--- config.mk ---
export PLATFORM = ihp-sg13g2
export DESIGN_NAME = rx_sequencer
export DESIGN_NICKNAME = d
export VERILOG_FILES = /design/src/rtl/rx_sequencer.sv
export SDC_FILE = /design/constraint.sdc
export NUM_CORES = 1
export LEC_CHECK = 0
export ABC_AREA = 1
export ABC_CLOCK_PERIOD_IN_PS = 2200
export BUFFER_PORTS_ARGS = -buffer_cell sg13g2_buf_4
export CAP_MARGIN = 20
export CORE_AREA = 25 25 163 125
export CTS_BUF_LIST = sg13g2_buf_2
export DETAILED_ROUTE_END_ITERATION = 10
export DIE_AREA = 0 0 188 150
export MAX_ROUTING_LAYER = Metal4
export PLACE_DENSITY_LB_ADDON = 0.1
export RECOVER_POWER = 100
export SLEW_MARGIN = 20
export SYNTH_ARGS = -nofsm -noshare
export SYNTH_HDL_FRONTEND = slang
export SYNTH_SLANG_ARGS = --single-unit
--- constraint.sdc ---
create_clock -name Clock -period 2.2 [get_ports Clock]
set_input_delay 0 -clock Clock [delete_from_list [all_inputs] [get_ports Clock]]
set_output_delay 0 -clock Clock [all_outputs]
set_load 0.03 [all_outputs]
--- src/rtl/rx_sequencer.sv ---
// UART 8N1 receive sequencer with byte FIFO and valid/ready output.
// Define RX_PARITY_EN for start, 8 data, even parity, stop framing.
module rx_sequencer #(
  parameter int CLKS_PER_BIT = 4800,
  parameter int FIFO_DEPTH   = 4
) (
  input  logic       Clock,
  input  logic       Reset,
  input  logic       DataIn,
  input  logic       Enable,
  output logic [7:0] DataOut,
  output logic       DataValid,
  input  logic       DataReady,
  output logic       FrameErr,
  output logic       Overrun,
`ifdef RX_PARITY_EN
  output logic       ParityErr,
`endif
  output logic       Busy
);

  localparam int CW = $clog2(CLKS_PER_BIT);
  localparam int AW = $clog2(FIFO_DEPTH);
  localparam logic [CW-1:0] HALF = CW'(CLKS_PER_BIT / 2 - 1);
  localparam logic [CW-1:0] LAST = CW'(CLKS_PER_BIT - 1);
  localparam logic [AW:0] ONE = (AW + 1)'(1);

`ifdef RX_PARITY_EN
  typedef enum logic [2:0] {
    IDLE, START, DATA, PARITY, STOP, WAIT_IDLE
  } state_t;
`else
  typedef enum logic [2:0] {
    IDLE, START, DATA, STOP, WAIT_IDLE
  } state_t;
`endif

  state_t state, state_n;
  logic meta, sync;
  logic [CW-1:0] cnt, cnt_n;
  logic [2:0] idx, idx_n;
  logic [7:0] sh, sh_n;
  logic push_pend, push_n;
  logic [7:0] push_data;
  logic ferr_n;
`ifdef RX_PARITY_EN
  logic pbad, pbad_n;
  logic perr_n;
`endif

  always_ff @(posedge Clock or negedge Reset) begin
    if (!Reset) begin
      meta <= 1'b1;
      sync <= 1'b1;
    end else begin
      meta <= DataIn;
      sync <= meta;
    end
  end

  always_comb begin
    state_n = state;
    cnt_n   = cnt + 1'b1;
    idx_n   = idx;
    sh_n    = sh;
    push_n  = 1'b0;
    ferr_n  = 1'b0;
`ifdef RX_PARITY_EN
    pbad_n  = pbad;
    perr_n  = 1'b0;
`endif
    unique case (state)
      IDLE: begin
        cnt_n = '0;
`ifdef RX_PARITY_EN
        pbad_n = 1'b0;
`endif
        if (Enable && !sync) state_n = START;
      end
      START: begin
        if (cnt == HALF) begin
          cnt_n   = '0;
          idx_n   = '0;
          state_n = sync ? IDLE : DATA;
        end
      end
      DATA: begin
        if (cnt == LAST) begin
          cnt_n = '0;
          sh_n  = {sync, sh[7:1]};
          idx_n = idx + 1'b1;
          if (idx == 3'd7) begin
`ifdef RX_PARITY_EN
            state_n = PARITY;
`else
            state_n = STOP;
`endif
          end
        end
      end
`ifdef RX_PARITY_EN
      PARITY: begin
        if (cnt == LAST) begin
          cnt_n   = '0;
          pbad_n  = (^sh) != sync;
          state_n = STOP;
        end
      end
`endif
      STOP: begin
        if (cnt == LAST) begin
          cnt_n = '0;
`ifdef RX_PARITY_EN
          perr_n = pbad;
`endif
          if (sync) begin
            state_n = IDLE;
`ifdef RX_PARITY_EN
            push_n = !pbad;
`else
            push_n = 1'b1;
`endif
          end else begin
            ferr_n  = 1'b1;
            state_n = WAIT_IDLE;
          end
        end
      end
      WAIT_IDLE: begin
        cnt_n = '0;
        if (sync) state_n = IDLE;
      end
      default: state_n = IDLE;
    endcase
    // Disable abandons the frame silently; FIFO side is untouched
    if (!Enable) begin
      state_n = IDLE;
      cnt_n   = '0;
      push_n  = 1'b0;
      ferr_n  = 1'b0;
`ifdef RX_PARITY_EN
      perr_n  = 1'b0;
`endif
    end
  end

  always_ff @(posedge Clock or negedge Reset) begin
    if (!Reset) begin
      state     <= IDLE;
      cnt       <= '0;
      idx       <= '0;
      sh        <= '0;
      push_pend <= 1'b0;
      push_data <= '0;
      FrameErr  <= 1'b0;
`ifdef RX_PARITY_EN
      pbad      <= 1'b0;
      ParityErr <= 1'b0;
`endif
    end else begin
      state     <= state_n;
      cnt       <= cnt_n;
      idx       <= idx_n;
      sh        <= sh_n;
      push_pend <= push_n;
      push_data <= sh_n;
      FrameErr  <= ferr_n;
`ifdef RX_PARITY_EN
      pbad      <= pbad_n;
      ParityErr <= perr_n;
`endif
    end
  end

  assign Busy = (state != IDLE);

  logic [7:0] mem [FIFO_DEPTH];
  logic [AW:0] wr, rd, rd_inc, used;
  logic empty, full, pop, push_ok;

  assign rd_inc  = rd + ONE;
  assign used    = wr - rd;
  assign empty   = (wr == rd);
  assign full    = (wr[AW] != rd[AW]) &&
                   (wr[AW-1:0] == rd[AW-1:0]);
  assign pop     = DataValid && DataReady;
  assign push_ok = push_pend && (!full || pop);
  assign Overrun = push_pend && full && !pop;
  assign DataValid = !empty;

  always_ff @(posedge Clock) begin
    if (push_ok) mem[wr[AW-1:0]] <= push_data;
  end

  // DataOut holds the head so it is a plain register
  always_ff @(posedge Clock or negedge Reset) begin
    if (!Reset) begin
      wr      <= '0;
      rd      <= '0;
      DataOut <= '0;
    end else begin
      if (push_ok) wr <= wr + ONE;
      if (pop) rd <= rd_inc;
      if (pop) begin
        if (used > ONE) DataOut <= mem[rd_inc[AW-1:0]];
        else if (push_ok) DataOut <= push_data;
      end else if (push_ok && empty) begin
        DataOut <= push_data;
      end
    end
  end

endmodule

After elaboration in Yosys (flattened, before gate mapping). Memory sizes are Yosys's and may differ from the RTL's. Index checks and enable logic that the tools add are counted.

Output and inout bits: 12. Bits in registers: 45. Input port bits: 5. Memories: 1. RAM bits: 32.

Mux-type cells: 31. Equal/unequal tests: 19. Order comparisons: 1. Add/subtract/negate cells: 5. Reductions and logical operators: 22.

Memories: mem (depth 4, width 8, rd ports 1, clocked after Yosys merged registers in 0, write ports 1, line 177) `logic [7:0] mem [FIFO_DEPTH];`.

Operator list (number): $mux 13 (3); $pmux 13 s3 (1); $mux 8 (4); $mux 3 (10); $ne 3x3->1 const B (6); $pmux 3 s5 (1); $add 13x1->13 const B (1); $eq 13x12->1 const B (1); $eq 13x13->1 const B (1); $mux 1 (10); $add 3x1->3 const B (3); $logic_and 1x1->1 (7); $eq 3x2->1 const B (2); $eq 3x3->1 const B (2); $pmux 3 s2 (1); $reduce_and 6->1 (1); $logic_not 1->1 (4); $ne 2x2->1 const B (2); $reduce_and 2->1 (2); $reduce_bool 2->1 (2); $reduce_or 2->1 (2); $eq 3x1->1 const B (1); $eq 3x3->1 (1); $gt 3x1->1 const B (1); other kinds (9) (9).

Longest topological paths before layout. Gate-level depths: netlist of run 1.

Depth after elaboration: 8. Mapped depth: 12. Gate-level depth less buffers: 12.

Worst setup path after synthesis of run 1. Ideal clock, no wire load.

Path kind: reg-to-reg. Start point: reg wr[0]. End point: reg DataOut[0]. Stages on the path, launching flop included: 11. Data required time: 2072 ps. Buffers on the path: 1. Slack: 990 ps. Arrival time: 1082 ps. Path through: dfrbpq_1 inv_1 nand2_1 o21ai_1 a21oi_1 nand2b_1 nand2_1 nor2b_1 nor2_2 buf_8 o21ai_1.

Word-level cells in the longest chain between the ends: 8. Elaborated cells between the ends (all ways): 16. Those cells by class: add/sub (1); order compare (1); eq/ne (3); mux (2); reduce/logical (9).

RTL lines: start, declared (line 178) `logic [AW:0] wr, rd, rd_inc, used;`; start signal, assigned (line 202) `if (push_ok) wr <= wr + ONE;`; $eq 3x3->1 (*) (line 183) `assign empty = (wr == rd);`; $logic_not 1->1 (*) (line 189) `assign DataValid = !empty;`; net DataValid (line 12) `output logic DataValid,`; $logic_and 1x1->1 (*) (line 186) `assign pop = DataValid && DataReady;`; $logic_or 1x1->1 (line 187) `assign push_ok = push_pend && (!full || pop);`; $logic_and 1x1->1 (line 187); $logic_and 1x1->1 (line 207) `end else if (push_ok && empty) begin`; $reduce_bool 2->1 (no source line); $reduce_and 2->1 (no source line); end signal, assigned (line 205) `if (used > ONE) DataOut <= mem[rd_inc[AW-1:0]];`; end signal, assigned (line 206) `else if (push_ok) DataOut <= push_data;`; end signal, assigned (line 208) `DataOut <= push_data;`; end, declared (line 11) `output logic [7:0] DataOut,`.

Mark *: on every way through the listed nets, which the timed path passes. The rest lies on a longest branch. A chain may end at the register's enable or synchronous reset.

Worst setup path after layout of run 1.
Start point: reg cnt[0]. End point: reg push_data[4].

Word-level cells in the longest chain between the ends: 2.

RTL lines: start, declared (line 40) `logic [CW-1:0] cnt, cnt_n;`; start signal, assigned (line 162) `cnt <= cnt_n;`; $eq 13x13->1 (line 88) `if (cnt == LAST) begin`; $reduce_and 2->1 (no source line); end signal, assigned (line 166) `push_data <= sh_n;`; end, declared (line 44) `logic [7:0] push_data;`.

Every way passes these cells.

==> metrics.txt, run 1 <==
Reg clk slew, reported paths 60 ps; Final WS setup 525 ps; sequential area share after synthesis 57.7%; post-synth top area cell dfrbpq_1; maxcap violations 0; Finished Layout Cells 493; post-cts sizing count 0; Final Cell Area 7120 sq um; fmax 597 MHz; first-pass GRT wire length 17,200 um; violated checks fanout limit; P_sw 0.442 mW; Routed Antenna Nets 0; dpl ws 663 ps; cell count after placement 469; clock buffer depth 2; Routed WL 10,500 um; power per cell area 353 nW/um^2; initial DRC count 142; final setup TNS 0 ps; Mapped Avg Cell Area 16.0 sq um; Post-DP Area 7040 sq um; CTS buffer count 17; data arrival time of the worst path 1870 ps; Worst VDD drop 0.00421 V; area delta synth->final 8.85%; Internal Power 2.07 mW; post-synthesis cell area 6540 sq um; initial antenna violation count 0; Synth area leaders dfrbpq_1 58%, nand2_1 9.7%, o21ai_1 7.5%; Slew Viols, Final 0; Routed wire per std cell 21.3 um; layout cell share with drive strength beyond 1 4.06%; die area 28,200 sq um; Crit Path Category reg -> reg; CTS sink count 77; flops & latches, synth 77; gpl congestion 0.564; WP data required 2400 ps; dominant synthesized flop cell dfrbpq_1; Ys Warns 1; slowest stage delay, CP 220 ps; via count 2,797; Netlist cell types 27; DR pass1 iterations 4; LEAKAGE 419 nW; post-route minimum period 1670 ps; Initial Utilization 48.5%; outcome finished with violations; row count 26; Setup-failing EPs final 0; vias in the first global route 3,001; Buf/Inv on CP 3; Worst Max-Slew Pin Slew 427 ps; n_diodes 0; count of input and output buffers 16; final cycle utilization of the critical path 76.1%; detailed placement HPWL 7920 um; Hold Fails Final Rpt 0; Nets 497; Syn Inst Count 408; final clock skew 9.98 ps; Critical Path Fanout Max 8; HP Class reg -> reg; crit start category flip-flop; largest net degree at the start of global routing 17; clock share of power 18.1%; Flop pwr share 75.0%; GRT Util Overall 7.44%; RSZ-0062 raised after global routing false; # Taps 0; crit path max-delay cell type dfrbpq_1; Sw Ratio 17.6%; clock root cell buf_2; Max-slew headroom 83.0%; Avg Vias per Cell 5.67; most common cell in the netlist nand2_1; Synth top area share 57.7%; CTS tree built; Die Wd 188 um; top post-synthesis cells by count 87 x nand2_1, 77 x dfrbpq_1, 57 x inv_1; Die Ht 150 um; gr ovfl total 0; DR DRC count 0; io pins 17; worst-skew pair later-pin latency 330 ps; total core area 13,500 sq um; max-fanout violation count 1; Top delay family on crit path simple AND/OR/NAND/NOR gates; worst-path cell chain nand3_1 > nor2_1 > nand2_1 > nor2_1 > nand2_1 > inv_1 > nand3_1 > buf_1 > buf_1 > o21ai_1; combinational share of power 6.9%; # H-tree levels 4; Critical Path Sink Type flip-flop
## final cells by class
class / instances / area, sq um
Fill cell: 783 / 6370
Sequential cell: 77 / 3770
Multi-Input combinational cell: 264 / 2270
Timing Repair Buffer: 42 / 363
Inverter: 58 / 316
Tie cell: 32 / 232
Clock buffer: 17 / 154
Clock inverter: 3 / 16.3
## power by group through the flow
| stage | Combinational (mW) | Sequential, mW | Clock, mW |
|---|---|---|---|
| after floorplan | 0.118 | 1.91 | 0 |
| after global routing | 0.195 | 1.88 | 0.530 |
| after detailed placement | 0.177 | 1.92 | 0 |
| after global placement | 0.178 | 1.92 | 0 |
| final | 0.174 | 1.89 | 0.455 |
| after CTS | 0.182 | 1.88 | 0.472 |
## repair_timing
action	4_1_cts	5_1_grt
endpoints found under the hold margin	18	0
setup buffers	0	0
endpoints found under the setup margin	0	0
hold buffers	4	0
## routing by layer
layer / GRT usage [%] / routed length, um
Metal2: 11.0 / 4730
Metal4: 0 / 124
Metal5: - / 0
Metal3: 10.3 / 5640
## sequential cells by signal, indices dropped and copies added (netlist names)
| name | flops |
|---|---|
| mem | 32 |
| cnt | 13 |
| DataOut | 8 |
| push_data | 8 |
| idx | 3 |
| rd | 3 |
| state | 3 |
| wr | 3 |
| FrameErr | 1 |
| meta | 1 |
| push_pend | 1 |
| sync | 1 |
## kinds of logic (layout without fill, tap and decap cells)
group                  Yosys count  count (layout)  synth area share, %
XOR/XNOR                         8               8                 1.78
AND/OR/NAND/NOR                165             165                 20.5
flip-flops                      77              77                 57.7
buffers and inverters           66             120                 6.69
other                            1              32                0.111
AO/OA/AOI/OAI                   91              91                 13.3
## final timing paths
path                        start            to  slack, ps  cells after the start
min in group asynchronous   Reset        idx[1]        330                      2
max in group asynchronous   Reset        cnt[7]       1310                      4
setup reg to reg           cnt[0]  push_data[4]        530                     10
setup / recovery           cnt[0]  push_data[4]        530                     10
hold / removal               meta          sync        200                      0
hold reg to reg              meta          sync        200                      0
## cells in the final DEF, fill, tap and decap left out, types with 16 or more instances in the layout
cell      count
a22oi_1      19
o21ai_1      54
buf_1        35
inv_1        61
nand2_1      92
nor2_1       37
tiehi        32
a21oi_1      16
buf_2        17
dfrbpq_1     77
## per-stage QoR
stage                     hold WS, ps  total power [mW]  util (%)
after floorplan                  50.8              2.03         -
final                             201              2.51      52.8
after global routing              161              2.61      52.8
after detailed placement          123              2.10      52.2
after global placement            124              2.10      52.2
after CTS                         136              2.54      53.9
No activity file was read; power rests on OpenSTA's default activity.
==> run 2, diff against run 1 <==
Settings changed: ABC_CLOCK_PERIOD_IN_PS 2200 to 1650.
Clock period 2.2 ns to 1.65 ns, I/O delays scaled along.
==> metrics.txt, run 2 (same netlist as run 1, synthesis figures left out) <==
outcome finished with violations; violated checks fanout limit; detailed placement HPWL 7940 um (+0.32%); worst-skew pair later-pin latency 320 ps (about the same); first-pass GRT wire length 16,900 um (-1.8%); die area 28,200 sq um (unchanged); final clock skew 8.34 ps (-1.64 ps); Avg Vias per Cell 5.70 (+0.40%); slowest stage delay, CP 230 ps (about the same); Most common cell on crit path o21ai_1; area delta synth->final 10.2%; Top delay family on crit path simple AND/OR/NAND/NOR gates; Metal3 usage 9.70% (-0.59 points); count of input and output buffers 16 (unchanged); Metal4 Usage GRT 0% (unchanged); total core area 13,500 sq um (unchanged); n_diodes 0 (unchanged); row count 26 (unchanged); Crit Path Category reg -> reg; setup slack, reg-to-reg 150 ps (-370 ps); RSZ-0062 raised after global routing false; post-cts sizing count 0 (unchanged); clock buffer depth 2 (unchanged); most common cell after layout, fill and taps aside nand2_1; Routed wire per std cell 20.9 um (-1.6%); Routed WL 10,400 um (-0.84%); io pins 17 (unchanged); WP data required 1840 ps (-560 ps); post-CTS setup buffers 0 (unchanged); layout cell share with drive strength beyond 1 7.24% (+3.2 points); # Taps 0 (unchanged); initial antenna violation count 0 (unchanged); Initial Utilization 48.5% (unchanged); # H-tree levels 4 (unchanged); Hold Fails Final Rpt 0 (unchanged); Max-slew headroom 82.2% (-0.80 points); gpl congestion 0.565 (+0.25%); maxcap violations 0 (unchanged); Slew Viols, Final 0 (unchanged); Largest register FFs 32 (unchanged); CTS buffer count 17 (unchanged); HP Class in -> reg; Post-DP Area 7070 sq um (+0.49%); final cycle utilization of the critical path 90.8% (+15 points); power per cell area 465 nW/um^2 (+32%); LEAKAGE 412 nW (-1.5%); crit start category flip-flop; Final Cell Area 7210 sq um (+1.2%); GRT Util Overall 7.23% (-0.20 points); GR Layer Usage Metal2 11.2% (+0.11 points); commonest non-fill, non-tap cells in the layout 89 x nand2_1, 77 x dfrbpq_1, 60 x inv_1, 54 x o21ai_1, 36 x buf_1; Buf/Inv on CP 2 (-1); GR peak layer Metal2; initial DRC count 134 (-5.6%); clock root cell buf_2; final setup TNS 0 ps (unchanged); post-route minimum period 1500 ps (-177 ps); Reg clk slew, reported paths 60 ps (about the same); fmax 668 MHz (+12%); fillers 797 (+1.8%); vias in the first global route 2,884 (-3.9%); Worst Max-Slew Pin Slew 447 ps (+20.0 ps); CTS tree built; crit path max-delay cell type dfrbpq_1; Nets 501 (+0.80%); via count 2,831 (+1.2%); gr ovfl total 0 (unchanged); largest net degree at the start of global routing 17 (unchanged); CTS sink count 77 (unchanged); DR pass1 iterations 4 (unchanged); Setup-failing EPs final 0 (unchanged); Die Ht 150 um (unchanged); Die Wd 188 um (unchanged); DR DRC count 0 (unchanged); Routed Antenna Nets 0 (unchanged); max-fanout violation count 1 (unchanged); Worst VDD drop 0.00700 V (+66%); Critical Path Sink Type flip-flop; hold_buf cts 4 (unchanged); Critical Path Fanout Max 8 (unchanged); data arrival time of the worst path 1690 ps (-180 ps); worst-path cell chain inv_1 > o21ai_1 > a21oi_1 > nand4_1 > nand2_1 > nor2_2 > nand2_2 > buf_2 > o21ai_1
==> run 2: cell type report <==
class | count | area (sq um) | share of cell area, %
Tie cell | 32 | 232 | 3.22
Clock inverter | 3 | 16.3 | 0.227
Multi-Input combinational cell | 264 | 2320 | 32.2
Sequential cell | 77 | 3770 | 52.3
Clock buffer | 17 | 154 | 2.14
Timing Repair Buffer | 46 | 397 | 5.51
Inverter | 58 | 318 | 4.41
==> run 2: per-layer routing <==
metal   part of all wire [%]  vias up  wire [um]
Metal5                     0        -          0
Metal1                     -     1536          -
Metal4                  0.68        0         71
Metal2                    46     1270       4830
Metal3                    53       25       5500
==> run 2: where the power goes <==
part	total, mW	switching (mW)	internal, mW
Sequential	2.52	0.0260	2.49
Combinational	0.237	0.165	0.0725
Clock	0.596	0.390	0.206
Total	3.35	0.581	2.77
==> run 2: path summary, 6_finish.rpt <==
| path | start | endpoint | cells after the start |
|---|---|---|---|
| setup reg to reg | rd[1] | mem[3][4] | 9 |
| max in group asynchronous | Reset | DataOut[0] | 4 |
| hold / removal | Enable | state[2] | 3 |
| setup / recovery | rd[1] | mem[3][4] | 9 |
| hold reg to reg | meta | sync | 0 |
| min in group asynchronous | Reset | meta | 2 |
==> run 2: per-stage QoR <==
step | power, mW | std cells | hold slack, ps | utilization (%) | setup WS (ps)
global route | 3.47 | 497 | 181 | 53.4 | 23.4
detailed placement | 2.80 | 473 | 123 | 52.4 | 227
floorplan | 2.71 | 439 | 50.8 | - | 440
finish | 3.35 | 497 | 209 | 53.4 | 152
CTS | 3.38 | 497 | 136 | 54.2 | 195
global placement | 2.80 | 473 | 124 | 52.4 | 239
==> run 2: worst register-to-register path: cells and delay by family, from the launching register on <==
kind                   cells  stage delay [ps]
flip-flops                 1              230
AO/OA/AOI/OAI              3              330
AND/OR/NAND/NOR            4              530
buffers and inverters      2              280
==> run 3, diff against run 2 <==
Settings changed: ABC_CLOCK_PERIOD_IN_PS 1650 to 1550.
Clock period 1.65 ns to 1.55 ns, I/O delays scaled along.
==> metrics.txt, run 3 (same netlist as run 1, synthesis figures left out) <==
max-fanout violation count 1 (unchanged); Final WS setup 169 ps (+16.6 ps); power per cell area 491 nW/um^2 (+5.8%); CTS tree built; most common cell after layout, fill and taps aside nand2_1; # H-tree levels 4 (unchanged); Routed wire per std cell 21.1 um (+1.1%); Initial Utilization 48.5% (unchanged); total power 3.57 mW (+6.6%); total core area 13,500 sq um (unchanged); Buf/Inv on CP 3 (+1); fmax 724 MHz (+8.4%); clock buffer depth 2 (unchanged); worst-skew pair later-pin latency 330 ps (about the same); post-route minimum period 1380 ps (-117 ps); Critical Path Fanout Max 8 (unchanged); final clock skew 7.04 ps (-1.30 ps); vias in the first global route 2,877 (-0.24%); clock root cell buf_2; Avg Vias per Cell 5.60 (-1.7%); gpl congestion 0.560 (-0.92%); Max-slew headroom 84.5% (+2.3 points); DR DRC count 0 (unchanged); Die Ht 150 um (unchanged); Worst VDD drop 0.00487 V (-30%); io pins 17 (unchanged); Nets 500 (-0.20%); Routed WL 10,500 um (+0.86%); data arrival time of the worst path 1580 ps (-110 ps); Reg clk slew, reported paths 60 ps (about the same); Largest register FFs 32 (unchanged); largest net degree at the start of global routing 17 (unchanged); initial DRC count 203 (+51%); worst hold margin 202 ps (-7.03 ps); crit start category flip-flop; # Taps 0 (unchanged); dpl ws 105 ps (-121 ps); initial antenna violation count 0 (unchanged); CTS buffer count 17 (unchanged); Worst Max-Slew Pin Slew 389 ps (-58.3 ps); LEAKAGE 414 nW (+0.37%); area delta synth->final 11.1%; final cycle utilization of the critical path 89.1% (-1.7 points); worst-path cell chain nand3_1 > nor2_2 > nand2_1 > nor2_2 > nand2_2 > inv_2 > nand3_1 > buf_4 > buf_1 > o21ai_1; DR pass1 iterations 4 (unchanged); Setup-failing EPs final 0 (unchanged); row count 26 (unchanged); Die Wd 188 um (unchanged); maxcap violations 0 (unchanged); gr ovfl total 0 (unchanged); crit path max-delay cell type dfrbpq_1; commonest non-fill, non-tap cells in the layout 87 x nand2_1, 77 x dfrbpq_1, 60 x inv_1, 54 x o21ai_1, 32 x tiehi; CTS sink count 77 (unchanged); HP Class reg -> reg; count of input and output buffers 16 (unchanged); violated checks fanout limit; first-pass GRT wire length 17,200 um (+2.1%); GRT Util Overall 7.45% (+0.21 points); WP data required 1750 ps (-90 ps); Crit Path Category reg -> reg; Final Cell Area 7260 sq um (+0.81%); Routed Antenna Nets 0 (unchanged); Post-DP Area 7080 sq um (+0.13%); n_diodes 0 (unchanged); Critical Path Sink Type flip-flop; Slew Viols, Final 0 (unchanged); Top delay family on crit path simple AND/OR/NAND/NOR gates; layout cell share with drive strength beyond 1 8.87% (+1.6 points); outcome finished with violations; slowest stage delay, CP 220 ps (about the same); via count 2,777 (-1.9%); die area 28,200 sq um (unchanged); detailed placement HPWL 7960 um (+0.20%); Hold Fails Final Rpt 0 (unchanged)
-- run 3: layer usage --
metal	part of all wire (%)	GRT usage [%]	wire, um	vias up
Metal2	47	11.7	4910	1224
Metal4	1.4	0	149	0
Metal3	52	9.82	5430	29
Metal1	-	-	-	1524
Metal5	0	-	0	-
-- run 3: layout make-up --
type | instances | area [sq um]
sequential | 77 | 3770
clock buffer | 17 | 154
inverter | 58 | 318
timing repair buffer | 45 | 441
multi-input combinational | 264 | 2330
clock inverter | 3 | 16.3
tie | 32 | 232
fill | 774 | 6230
-- run 3: what timing repair did --
action	CTS	global route
endpoints found under the hold margin	17	0
setup buffers	0	2
resized for setup	0	1
hold buffers	4	0
endpoints found under the setup margin	0	12
-- run 3: path summary, 6_finish.rpt --
| kind | startpoint | end | slack, ps | cells after the start |
|---|---|---|---|---|
| min reg2reg | meta | sync | 200 | 0 |
| max in group asynchronous | Reset | DataOut[7] | 620 | 4 |
| max | cnt[0] | push_data[1] | 170 | 10 |
| min | meta | sync | 200 | 0 |
| min in group asynchronous | Reset | cnt[8] | 390 | 2 |
| max reg2reg | cnt[0] | push_data[1] | 170 | 10 |
-- run 3: stage by stage --
step                cells  TNS, ps  utilization, %
floorplan             439        0               -
global placement      470        0            52.5
detailed placement    470        0            52.5
CTS                   494        0            54.2
global route          496     -122            53.8
finish                496        0            53.8
-- run 3: power breakdown --
| part | total (mW) | switching [mW] | internal (mW) |
|---|---|---|---|
| Combinational | 0.254 | 0.177 | 0.0765 |
| Sequential | 2.68 | 0.0279 | 2.65 |
| Clock | 0.639 | 0.420 | 0.219 |
